### config.mk
export PLATFORM = asap7
export DESIGN_NAME = clock_set_ctrl_flat
export DESIGN_NICKNAME = d
export VERILOG_FILES = /design/src/rtl/clock_set_ctrl_if.sv /design/src/rtl/clock_set_ctrl.sv /design/src/flat_wrapper.sv
export SDC_FILE = /design/constraint.sdc
export NUM_CORES = 1
export LEC_CHECK = 0
export ABC_AREA = 1
export ABC_CLOCK_PERIOD_IN_PS = 206
export BUFFER_PORTS_ARGS = -buffer_cell BUFx2_ASAP7_75t_R
export CORE_MARGIN = 1
export CORE_UTILIZATION = 30
export CORNER = BC
export CTS_CLUSTER_SIZE = 40
export DETAILED_ROUTE_END_ITERATION = 16
export PLACE_DENSITY = 0.55
export SETUP_SLACK_MARGIN = 20.0
export SKIP_CTS_REPAIR_TIMING = 1
export SKIP_LAST_GASP = 1
export SLEW_MARGIN = 20
export SYNTH_ARGS = -nofsm -noshare
export SYNTH_HDL_FRONTEND = slang
export SYNTH_SLANG_ARGS = --single-unit
export TNS_END_PERCENT = 20
### constraint.sdc
# times in ps, capacitances in fF
create_clock -name inclk -period 206 [get_ports inclk]
set_clock_uncertainty 20 [all_clocks]
set_input_delay 41.2 -clock inclk [delete_from_list [all_inputs] [get_ports inclk]]
set_output_delay 41.2 -clock inclk [all_outputs]
set_load 2 [all_outputs]
### src/rtl/clock_set_ctrl_if.sv
// clock_set_ctrl_if: tick/button inputs and time/mode/blink outputs; master = stimulus side, slave = clock_set_ctrl
interface clock_set_ctrl_if;
  logic       tick_1hz;
  logic       btn_mode;
  logic       btn_inc;
  logic [5:0] sec;
  logic [5:0] min;
  logic [4:0] hour;
  logic [1:0] mode;
  logic       blink;
  modport master (output tick_1hz, btn_mode, btn_inc, input sec, min, hour, mode, blink);
  modport slave  (input tick_1hz, btn_mode, btn_inc, output sec, min, hour, mode, blink);
endinterface

### src/rtl/clock_set_ctrl.sv
// clock_set_ctrl: HH:MM:SS clock with button set mode (ports: inclk, rst active-low async, bus slave = tick/buttons in, time/mode/blink out)
module clock_set_ctrl #(
  parameter int HOUR_MAX = 23
) (
  input  logic              inclk,
  input  logic              rst,
  clock_set_ctrl_if.slave   bus
);
  typedef enum logic [1:0] {RUN = 2'b00, SET_HOUR = 2'b01, SET_MIN = 2'b10} state_t;
  state_t     r_state, w_state_n;
  logic [5:0] r_sec, r_min, w_sec_n, w_min_n, w_sec_inc, w_min_inc;
  logic [4:0] r_hour, w_hour_n, w_hour_inc;
  logic       r_blink, w_blink_n, r_mode_q, r_inc_q, w_mode_p, w_inc_p, w_tick;
  always_ff @(posedge inclk or negedge rst)
    if (!rst) begin
      r_state  <= RUN;
      r_sec    <= '0;
      r_min    <= '0;
      r_hour   <= '0;
      r_blink  <= 1'b0;
      r_mode_q <= 1'b0;
      r_inc_q  <= 1'b0;
    end else begin
      r_state  <= w_state_n;
      r_sec    <= w_sec_n;
      r_min    <= w_min_n;
      r_hour   <= w_hour_n;
      r_blink  <= w_blink_n;
      r_mode_q <= bus.btn_mode;
      r_inc_q  <= bus.btn_inc;
    end
  // Out-of-range values load 0 on increment; an inc press coinciding with a mode press is dropped.
  always_comb begin
    w_tick     = bus.tick_1hz;
    w_mode_p   = bus.btn_mode & ~r_mode_q;
    w_inc_p    = bus.btn_inc & ~r_inc_q & ~w_mode_p;
    w_sec_inc  = (r_sec >= 6'd59) ? '0 : r_sec + 6'd1;
    w_min_inc  = (r_min >= 6'd59) ? '0 : r_min + 6'd1;
    w_hour_inc = (r_hour >= 5'(HOUR_MAX)) ? '0 : r_hour + 5'd1;
    w_state_n  = r_state;
    w_sec_n    = r_sec;
    w_min_n    = r_min;
    w_hour_n   = r_hour;
    w_blink_n  = 1'b0;
    case (r_state)
      RUN: begin
        w_state_n = w_mode_p ? SET_HOUR : RUN;
        w_sec_n   = w_tick ? w_sec_inc : r_sec;
        w_min_n   = (w_tick && r_sec == 6'd59) ? w_min_inc : r_min;
        w_hour_n  = (w_tick && r_sec == 6'd59 && r_min == 6'd59) ? w_hour_inc : r_hour;
      end
      SET_HOUR: begin
        w_state_n = w_mode_p ? SET_MIN : SET_HOUR;
        w_hour_n  = w_inc_p ? w_hour_inc : r_hour;
        w_blink_n = w_mode_p ? 1'b0 : r_blink ^ w_tick;
      end
      SET_MIN: begin
        w_state_n = w_mode_p ? RUN : SET_MIN;
        w_min_n   = w_inc_p ? w_min_inc : r_min;
        w_sec_n   = w_mode_p ? '0 : r_sec;
        w_blink_n = w_mode_p ? 1'b0 : r_blink ^ w_tick;
      end
      default: w_state_n = RUN;
    endcase
  end
  assign bus.sec   = r_sec;
  assign bus.min   = r_min;
  assign bus.hour  = r_hour;
  assign bus.mode  = r_state;
  assign bus.blink = r_blink;
endmodule

### src/flat_wrapper.sv
// flat-port wrapper written by rule: the top's interface ports become plain ports
module clock_set_ctrl_flat 
#(
  parameter int HOUR_MAX = 23
)
  (inclk, rst, bus_tick_1hz, bus_btn_mode, bus_btn_inc, bus_sec, bus_min, bus_hour, bus_mode, bus_blink);
  clock_set_ctrl_if bus_i ();
  input  logic inclk;
  input  logic rst;
  input wire logic [$bits(bus_i.tick_1hz)-1:0] bus_tick_1hz;
  input wire logic [$bits(bus_i.btn_mode)-1:0] bus_btn_mode;
  input wire logic [$bits(bus_i.btn_inc)-1:0] bus_btn_inc;
  output wire logic [$bits(bus_i.sec)-1:0] bus_sec;
  output wire logic [$bits(bus_i.min)-1:0] bus_min;
  output wire logic [$bits(bus_i.hour)-1:0] bus_hour;
  output wire logic [$bits(bus_i.mode)-1:0] bus_mode;
  output wire logic [$bits(bus_i.blink)-1:0] bus_blink;
  assign bus_i.tick_1hz = bus_tick_1hz;
  assign bus_i.btn_mode = bus_btn_mode;
  assign bus_i.btn_inc = bus_btn_inc;
  assign bus_sec = bus_i.sec;
  assign bus_min = bus_i.min;
  assign bus_hour = bus_i.hour;
  assign bus_mode = bus_i.mode;
  assign bus_blink = bus_i.blink;
  clock_set_ctrl #(.HOUR_MAX(HOUR_MAX)) u_core (.inclk(inclk), .rst(rst), .bus(bus_i));
endmodule
Yosys cells after proc, flatten, opt, wreduce, memory -nomap -nowiden
Cells that the tools add are included.
{ "word_totals": {"register_bits": 22, "in_bits": 5, "word_cells": 57} }
{ "op_classes": {"mux": 18, "n_bitwise": 7, "n_lt_le_gt_ge": 3, "reduce_logical": 9, "n_eq_ne": 10, "addsub": 3} }
{ "ops": {"columns": ["op", "count"], "rows": [
  ["$mux W6", 6],
  ["$pmux W6 S2", 2],
  ["$mux W5", 3],
  ["$add A6 B1 Y6 const B", 2],
  ["$eq A6 B6 Y1 const B", 2],
  ["$ge A6 B6 Y1 const B", 2],
  ["$ne A2 B1 Y1 const B", 5],
  ["$pmux W5 S2", 1],
  ["$reduce_and A3 Y1", 3],
  ["$pmux W2 S3", 1],
  ["$add A5 B1 Y5 const B", 1],
  ["$ge A5 B5 Y1 const B", 1],
  ["$mux W2", 2],
  ["$reduce_bool A2 Y1", 2],
  ["$and A1 B1 Y1", 3],
  ["$mux W1", 3],
  ["$not A1 Y1", 3],
  ["$eq A2 B1 Y1 const B", 1],
  ["$eq A2 B2 Y1 const B", 1],
  ["$logic_and A1 B1 Y1", 2],
  ["$logic_not A2 Y1", 1],
  ["$ne A2 B2 Y1 const B", 1],
  ["$reduce_or A2 Y1", 1],
  ["$xor A1 B1 Y1", 1]
]} }

Depth between registers and ports, before layout
Gate-level depths: netlist (run 1).
{ "logic_depth": {"word_depth": 6, "ltp_mapped": 8, "ltp_nobuf": 7} }

Worst setup path before layout (run 1)
Ideal clock, no wire load.
{ "synth_timing": {"path_type": "register -> register", "start": "reg u_core.r_state[1] (netlist: u_core.bus.mode[1])", "end": "reg u_core.r_min[0] (netlist: u_core.bus.min[0])", "setup_slack_ps": 13.0, "path_stages_with_launch": 7, "path_buffers": 0, "period_less_slack_ps": 193.0, "arrival_time_ps": 157.6, "cell_sequence": "DFFASRHQNx1 > INVx4 > NAND2x2 > OR3x2 > NAND2x2 > NAND2x1 > OAI21x1"} }
{ "synth_via": {"elab_chain_cells": 3} }
{ "synth_rtl": {"columns": ["element", "line_no", "source"], "rows": [
  ["start: declaration", "clock_set_ctrl.sv:10", "state_t r_state, w_state_n;"],
  ["start signal: assignment", "clock_set_ctrl.sv:24", "r_state <= w_state_n;"],
  ["$eq A2 B2 Y1 / $logic_not A2 Y1 (equally long branches)", "clock_set_ctrl.sv:45", "case (r_state)"],
  ["$ne A2 B1 Y1 (no source line) / $reduce_bool A2 Y1 (equally long branches)", null, null],
  ["$reduce_and A3 Y1 (no source line)", null, null],
  ["end signal: assignment", "clock_set_ctrl.sv:26", "r_min <= w_min_n;"],
  ["end: declaration", "clock_set_ctrl.sv:11", "logic [5:0] r_sec, r_min, w_sec_n, w_min_n, w_sec_inc, w_min_inc;"]
]} }
Parallel ways exist; a longest one is shown, timed or not.
A chain may end at the register's enable or synchronous reset.

Worst setup path after layout (run 1)
{ "layout_timing": {"start": "reg u_core.r_sec[3] (netlist: u_core.bus.sec[3])", "end": "out bus_sec[3]"} }
{ "layout_lines": {"columns": ["element", "line_no", "source"], "rows": [
  ["start: declaration", "clock_set_ctrl.sv:11", null],
  ["start signal: assignment", "clock_set_ctrl.sv:25", "r_sec <= w_sec_n;"],
  ["end: declaration", "flat_wrapper.sv:13", "output wire logic [$bits(bus_i.sec)-1:0] bus_sec;"]
]} }
No word-level cell between the ends.

==> results of run 1 <==
layer usage:
| layer | vias to the layer above | global-route usage | share of wire |
|---|---|---|---|
| M7 | - | 0 | 0 |
| M3 | 49 | 0.0882 | 0.50 |
| M2 | 825 | 0.0973 | 0.40 |
| M4 | 14 | 0.0145 | 0.067 |
| M1 | 639 | - | - |
| M5 | 0 | 0.00944 | 0.032 |
| M6 | 0 | 0 | 0 |
path summary, 6_finish.rpt:
| check | from | end | slack [ps] | depth (start not counted) |
|---|---|---|---|---|
| setup / recovery | u_core.bus.sec[3] | bus_sec[3] | 14 | 3 |
| hold / removal | rst | u_core.bus.sec[4] | 2 | 2 |
| setup reg to reg | u_core.bus.sec[4] | u_core.bus.hour[4] | 17 | 7 |
| hold reg to reg | u_core.bus.min[2] | u_core.bus.min[2] | 20 | 1 |
| max in group asynchronous | rst | u_core.bus.min[2] | 145 | 2 |
| min in group inclk | bus_btn_mode | u_core.r_mode_q | 7 | 3 |
sequential cells by signal, summed over array words and instances, names as in the netlist:
| signal | count |
|---|---|
| u_core.bus.min | 6 |
| u_core.bus.sec | 6 |
| u_core.bus.blink | 1 |
| u_core.bus.hour | 5 |
| u_core.bus.mode | 2 |
| u_core.r_mode_q | 1 |
| u_core.r_inc_q | 1 |
cells by family after synthesis:
kind of cell / synth area share
compound gates: 0.148
xor+xnor: 0.0433
buf+inv: 0.0879
flops: 0.375
other cells: 0.00197
simple gates: 0.344
area by class of cell:
type	instances	share of cell area
Tap cell	62	0.0617
Multi-Input combinational cell	111	0.414
Timing Repair Buffer	50	0.142
Clock buffer	3	0.00747
Sequential cell	22	0.285
Inverter	34	0.0572
Tie cell	22	0.0329
power by group:
part           internal, mW  switching (mW)  total [mW]
combinational         0.298           0.335       0.633
sequential            0.219          0.0566       0.276
clock                0.0200          0.0465      0.0665
total                 0.537           0.438       0.976
Yosys cell counts:
| cell type | number | share of area |
|---|---|---|
| INVx1 | 28 | 0.055 |
| OA21x2 | 3 | 0.014 |
| NAND3x2 | 1 | 0.013 |
| NAND3x1 | 4 | 0.029 |
| AND3x1 | 1 | 0.0039 |
| XOR2x2 | 3 | 0.022 |
| INVx4 | 1 | 0.0039 |
| BUFx3 | 2 | 0.0079 |
| OAI21x1 | 12 | 0.063 |
| OAI22x1 | 1 | 0.0066 |
| NOR3x1 | 3 | 0.022 |
| DFFASRHQNx1 | 22 | 0.38 |
| OR3x1 | 1 | 0.0039 |
| OA211x2 | 1 | 0.0052 |
| AND2x2 | 4 | 0.016 |
| NOR2x1 | 20 | 0.079 |
| INVx2 | 3 | 0.0079 |
| TIEHIx1 | 1 | 0.0020 |
| NOR3x2 | 1 | 0.013 |
| NAND2x1 | 33 | 0.13 |
| AOI21x1 | 6 | 0.031 |
| AND4x1 | 1 | 0.0046 |
| INVx3 | 2 | 0.0066 |
| BUFx6f | 1 | 0.0066 |
| NAND2x2 | 4 | 0.026 |
| AO21x1 | 7 | 0.028 |
| XNOR2x2 | 3 | 0.022 |
| OR3x2 | 1 | 0.0046 |
==> impl_metrics.env, run 1 <==
export IMPL_status="complete, no violations"
export IMPL_root_buffer="BUFx2"
export IMPL_first_global_vias=1408
export IMPL_syn_area_per_cell_um2=0.131
export IMPL_p_per_area_nw_per_um2=33300
export IMPL_grt_overflow_total=0
export IMPL_synth_seq_cells=22
export IMPL_ir_drop_mv=4.38
export IMPL_crit_chain="BUFx3 > INVx1 > BUFx2"
export IMPL_cellLeakagePower_nw=15.9
export IMPL_cts_max_path_buffers=2
export IMPL_wl_m3_um=186
export IMPL_insertion_delay_ps=35
export IMPL_netlist_cell_type_count=28
export IMPL_m2_length_um=149
export IMPL_min_path_type="input pin to asynchronous set/reset pin"
export IMPL_seq_area_um2=8.34
export IMPL_area_delta_synth_final_pct=31.7
export IMPL_holdWs_ps=2.46
export IMPL_hold_violations=0
export IMPL_rsz0062_at_grt="true"
export IMPL_die_area_um2=113
export IMPL_ys_warn_count=1
export IMPL_layout_common_cells="NAND2x1 (33), BUFx2 (31), INVx1 (25)"
export IMPL_antenna_cells=0
export IMPL_cts_sinks=22
export IMPL_placed_cells=283
export IMPL_ys_seq_area_frac=0.375
export IMPL_crit_buf_inv=3
export IMPL_post_route_util=0.410
export IMPL_cts_tree="done"
export IMPL_cts_buffers=3
export IMPL_multi_input_area_um2=12.1
export IMPL_groute_usage_overall=0.0432
export IMPL_gp_congestion=0.562
export IMPL_htreeDepth=1
export IMPL_relSlewSlack=0.780
export IMPL_final_common_cell="NAND2x1"
export IMPL_cp_max_fo=4
export IMPL_final_nets=249
export IMPL_route_m4_wl_um=25
export IMPL_power_uw=976
export IMPL_finalSetupViolCount=0
export IMPL_crit_family="flip-flops"
export IMPL_drc=0
export IMPL_worst_path_max_delay_cell="DFFASRHQNx1"
export IMPL_die_w_um=10.6
export IMPL_critPathRequiredTime_ps=145
export IMPL_synth_area_um2=22.2
export IMPL_layout_drive_gt1_share=0.355
export IMPL_wl_per_cell_um=1.23
export IMPL_end_kind="primary output"
export IMPL_fp_row_count=31
export IMPL_cts_clk_slew_worst_paths_ps=26
export IMPL_grt_max_degree=23
export IMPL_finalInstanceArea_um2=29.3
export IMPL_fillers=405
export IMPL_finalSetupTns_ps=0
export IMPL_drtIter0Drc=61
export IMPL_drtAntennaViolNets=0
export IMPL_maxCapViolations=0
export IMPL_fin_ws_ps=14.1
export IMPL_start_util=0.311
export IMPL_postSynthCellCount=170
export IMPL_slew_violations=0
export IMPL_worstSetupStartpointType="flip-flop"
export IMPL_fp_coreArea_um2=71.4
export IMPL_grt_pass1_wl_um=622
export IMPL_drt_pass1_iter_count=4
export IMPL_tightest_slew_ps=70.5
export IMPL_max_stage_delay_ps=50
export IMPL_port_buffers=24
export IMPL_place_area_um2=27.2
export IMPL_arrival_ps=131
export IMPL_period_minus_slack_ps=192
export IMPL_fmax_ghz=5.21
export IMPL_drt_wl_total_um=373
export IMPL_vias=1527
export IMPL_post_route_period_util=0.932
export IMPL_dpl_worst_slack_ps=11.2
export IMPL_dieHeight_um=10.6
export IMPL_crit_type="flip-flop to primary output"
export IMPL_ios=25
export IMPL_post_drt_via_cell_ratio=5.02
export IMPL_final_cells=304
export IMPL_dp_hpwl_um=294
No activity file was read; power rests on OpenSTA's default activity.
==> inputs of run 2 (changes only) <==
CELL_PAD_IN_SITES_DETAIL_PLACEMENT = 1   (was default)
CELL_PAD_IN_SITES_GLOBAL_PLACEMENT = 1   (was default)
PLACE_DENSITY = 0.64   (was 0.55)
==> run 2 against run 1 <==
Against the previous run:
- register-to-register slack got worse by 5 ps
- worst hold slack got worse by 1.3 ps
- count of clock-buffer cells in the layout grew 1
==> impl_metrics.env, run 2 (synthesis gave the netlist of run 1 again) <==
export IMPL_worst_path_max_delay_cell="DFFASRHQNx1"
export IMPL_period_minus_slack_ps=194
export IMPL_max_stage_delay_ps=67
export IMPL_groute_usage_overall=0.0442
export IMPL_m2_length_um=158
export IMPL_critPathRequiredTime_ps=211
export IMPL_htreeDepth=1
export IMPL_dr_max_layer_used="M5"
export IMPL_fp_row_count=31
export IMPL_root_buffer="BUFx2"
export IMPL_insertion_delay_ps=37
export IMPL_r2r_setup_slack_ps=12
export IMPL_drtIter0Drc=23
export IMPL_hold_violations=0
export IMPL_cp_max_fo=4
export IMPL_worstSetupStartpointType="flip-flop"
export IMPL_fp_coreArea_um2=71.4
export IMPL_cts_max_path_buffers=2
export IMPL_drc=0
export IMPL_post_drt_via_cell_ratio=5.06
export IMPL_fin_ws_ps=11.9
export IMPL_route_m4_wl_um=24
export IMPL_grt_overflow_total=0
export IMPL_drt_wl_total_um=393
export IMPL_status="complete, no violations"
export IMPL_drtAntennaViolNets=0
export IMPL_placed_cells=282
export IMPL_cts_clk_slew_worst_paths_ps=30
export IMPL_arrival_ps=199
export IMPL_crit_buf_inv=1
export IMPL_die_area_um2=113
export IMPL_ios=25
export IMPL_post_route_period_util=0.942
export IMPL_wl_m3_um=197
export IMPL_layout_common_cells="NAND2x1 (33), BUFx2 (30), INVx1 (25)"
export IMPL_tightest_slew_ps=77.4
export IMPL_start_util=0.311
export IMPL_power_mw=1.03
export IMPL_crit_chain="NAND2x2 > NOR2x2 > NAND3x2 > BUFx6f > NAND2x2 > OAI21x1"
export IMPL_first_global_vias=1471
export IMPL_crit_family="flip-flops"
export IMPL_min_path_type="input pin to asynchronous set/reset pin"
export IMPL_dpl_worst_slack_ps=7.51
export IMPL_post_route_util=0.417
export IMPL_final_cells=308
export IMPL_final_nets=252
export IMPL_cts_buffers=3
export IMPL_area_delta_synth_final_pct=33.9
export IMPL_fmax_ghz=5.15
export IMPL_finalSetupViolCount=0
export IMPL_p_per_area_nw_per_um2=34600
export IMPL_dieHeight_um=10.6
export IMPL_cellLeakagePower_nw=16.2
export IMPL_grt_pass1_wl_um=637
export IMPL_rsz0062_at_grt="true"
export IMPL_wl_per_cell_um=1.28
export IMPL_maxCapViolations=0
export IMPL_port_buffers=24
export IMPL_end_kind="flip-flop"
export IMPL_antenna_cells=0
export IMPL_fillers=479
export IMPL_layout_drive_gt1_share=0.366
export IMPL_grt_max_degree=23
export IMPL_dp_hpwl_um=308
export IMPL_slew_violations=0
export IMPL_gp_congestion=0.546
export IMPL_vias=1557
export IMPL_cpMostUsedCell="NAND2x2"
export IMPL_drt_pass1_iter_count=2
export IMPL_ir_drop_mv=4.31
export IMPL_die_w_um=10.6
export IMPL_final_common_cell="NAND2x1"
export IMPL_holdWs_ps=1.13
export IMPL_cts_tree="done"
export IMPL_crit_type="flip-flop to flip-flop"
export IMPL_cts_sinks=22
export IMPL_relSlewSlack=0.758
==> run 2: stage by stage <==
stage | cell area [µm²] | setup TNS [ps]
after detailed placement | 27.1 | 0
after global routing | 29.8 | 0
after floorplan | 23.2 | 0
after global placement | 27.1 | 0
after CTS | 27.5 | -1.05
final | 29.8 | 0
==> run 2: cell type report <==
class	count	area, µm²	share of cell area
Multi-Input combinational cell	111	12.1	0.407
Sequential cell	22	8.34	0.280
Timing Repair Buffer	53	4.48	0.150
Tap cell	62	1.81	0.0607
Inverter	34	1.68	0.0563
Tie cell	22	0.962	0.0323
Clock buffer	4	0.394	0.0132
==> run 2: metal layers <==
layer / global-route usage / up-vias
M6: 0 / 0
M1: - / 646
M7: 0 / -
M4: 0.0207 / 18
M2: 0.0927 / 852
M5: 0.00793 / 0
M3: 0.0929 / 41
==> run 2: path summary, 6_finish.rpt <==
path / start / end / depth (start not counted)
max in group asynchronous: rst / u_core.bus.min[2] / 2
min in group inclk: bus_btn_mode / u_core.r_mode_q / 3
worst min register to register: u_core.bus.min[2] / u_core.bus.min[2] / 1
worst max register to register: u_core.bus.mode[1] / u_core.bus.min[2] / 6
worst max-delay path: u_core.bus.mode[1] / u_core.bus.min[2] / 6
worst min-delay path: rst / u_core.bus.sec[4] / 2
==> run 2: where the power goes <==
group,switching (mW),leakage (nW),internal (mW)
Clock,0.0508,0.283,0.0417
Sequential,0.0652,2.44,0.219
Combinational,0.332,13.5,0.320
==> inputs of run 3 (changes only) <==
==> constraint.sdc (replaced) <==
# times in ps, capacitances in fF
create_clock -name inclk -period 206 [get_ports inclk]
set_clock_uncertainty 20 [all_clocks]
set_input_delay 20.6 -clock inclk [delete_from_list [all_inputs] [get_ports inclk]]
set_output_delay 20.6 -clock inclk [all_outputs]
set_load 2 [all_outputs]
==> run 3 against run 2 <==
Against the previous run:
- critical path depth unchanged
- global-route usage unchanged
- combinational power decreased by 6.1%
- sequential cell count unchanged
- register-to-register slack about the same
- wire length increased by 0.51%
- power decreased by 3.3%
- design area decreased by 0.98%
- cell count decreased by 0.32%
- non-clock buffer count decreased by 1
- via count decreased by 1.8%
- setup slack improved by 0.099 ps
==> impl_metrics.env, run 3 (synthesis gave the netlist of run 1 again) <==
export IMPL_status="complete, no violations"
export IMPL_cts_clk_slew_worst_paths_ps=30
export IMPL_min_path_type="input pin to asynchronous set/reset pin"
export IMPL_cts_buffers=3
export IMPL_arrival_ps=197
export IMPL_layout_drive_gt1_share=0.355
export IMPL_dp_hpwl_um=308
export IMPL_grt_overflow_total=0
export IMPL_worstSetupStartpoint="u_core.bus.mode[1]"
export IMPL_layout_common_cells="BUFx2 (38), NAND2x1 (33), INVx1 (27)"
export IMPL_cts_sinks=22
export IMPL_period_minus_slack_ps=194
export IMPL_cp_max_fo=5
export IMPL_drtIter0Drc=29
export IMPL_final_nets=251
export IMPL_reg2reg_depth=6
export IMPL_final_common_cell="BUFx2"
export IMPL_dieHeight_um=10.6
export IMPL_r2r_setup_slack_ps=12
export IMPL_grt_pass1_wl_um=637
export IMPL_m2_length_um=158
export IMPL_slew_violations=0
export IMPL_cts_tree="done"
export IMPL_htreeDepth=1
export IMPL_fp_row_count=31
export IMPL_grt_max_degree=23
export IMPL_crit_buf_inv=1
export IMPL_start_util=0.311
export IMPL_fmax_ghz=5.16
export IMPL_placed_cells=282
export IMPL_groute_usage_overall=0.0442
export IMPL_tightest_slew_ps=78.3
export IMPL_drtAntennaViolNets=0
export IMPL_fp_coreArea_um2=71.4
export IMPL_finalInstanceArea_um2=29.5
export IMPL_vias=1529
export IMPL_rr_startpoint="u_core.bus.mode[1]"
export IMPL_final_cells=307
export IMPL_antenna_cells=0
export IMPL_finalSetupViolCount=0
export IMPL_route_m4_wl_um=22
export IMPL_wl_per_cell_um=1.29
export IMPL_p_per_area_nw_per_um2=33800
export IMPL_ir_drop_mv=4.22
export IMPL_worst_path_max_delay_cell="DFFASRHQNx1"
export IMPL_critPathRequiredTime_ps=209
export IMPL_post_drt_via_cell_ratio=4.98
export IMPL_gp_congestion=0.546
export IMPL_maxCapViolations=0
export IMPL_ios=25
export IMPL_end_kind="flip-flop"
export IMPL_drt_wl_total_um=395
export IMPL_root_buffer="BUFx2"
export IMPL_crit_chain="NAND2x2 > NOR2x2 > AO21x2 > BUFx6f > NOR2x1 > AO21x1"
export IMPL_wl_m3_um=203
export IMPL_die_area_um2=113
export IMPL_drt_pass1_iter_count=2
export IMPL_post_route_period_util=0.942
export IMPL_drc=0
export IMPL_area_delta_synth_final_pct=32.6
export IMPL_cellLeakagePower_nw=15.6
export IMPL_hold_violations=0
export IMPL_finalSetupTns_ps=0
export IMPL_holdWs_ps=2.92
export IMPL_relSlewSlack=0.755
export IMPL_port_buffers=24
export IMPL_r2r_end="u_core.bus.sec[1]"
export IMPL_crit_type="flip-flop to flip-flop"
export IMPL_die_w_um=10.6
export IMPL_worstSetupStartpointType="flip-flop"
export IMPL_cts_max_path_buffers=2
export IMPL_crit_family="flip-flops"
export IMPL_first_global_vias=1471
export IMPL_place_area_um2=27.1
export IMPL_rsz0062_at_grt="true"
export IMPL_insertion_delay_ps=37
export IMPL_max_stage_delay_ps=67
run 3: worst min-delay path, stage by stage:
cell and delay, ps:
BUFx2 10, BUFx2 11, BUFx2 11, BUFx2 33
run 3: power by group:
group | total [mW] | internal, mW | switching, mW
clock | 0.0926 | 0.0417 | 0.0509
sequential | 0.290 | 0.219 | 0.0709
combinational | 0.613 | 0.294 | 0.319
total | 0.996 | 0.555 | 0.441
run 3: stage by stage:
stage	setup slack [ps]	util	power, mW
after global routing	8.42	0.413	1.04
after CTS	3.13	0.386	0.964
final	12.0	0.413	0.996
after floorplan	15.3	-	0.747
after global placement	9.46	0.380	0.869
after detailed placement	7.51	0.380	0.872
run 3: cell type report:
| type | count | area [µm²] |
|---|---|---|
| multi-input cells | 111 | 12.1 |
| inverters | 34 | 1.65 |
| clock buffers | 4 | 0.394 |
| well taps | 62 | 1.81 |
| repair buffers | 52 | 4.21 |
| flip-flops and latches | 22 | 8.34 |
| tie cells | 22 | 0.962 |
| fillers | 471 | 41.9 |
run 3: worst max path at each step:
stage,slack [ps],to,cells after the start
floorplan,15,u_core.bus.sec[5],8
global placement,9,u_core.bus.sec[1],6
detailed placement,8,u_core.bus.sec[1],6
CTS,3,u_core.bus.sec[1],6
global route,8,u_core.bus.hour[2],6
finish,12,u_core.bus.sec[1],6
run 3: routing by layer:
layer | up-vias | part of all wire | track usage
M4 | 16 | 0.056 | 0.0207
M3 | 39 | 0.51 | 0.0929
M1 | 645 | - | -
M5 | 0 | 0.028 | 0.00793
M6 | 0 | 0 | 0
M2 | 829 | 0.40 | 0.0927
M7 | - | 0 | 0
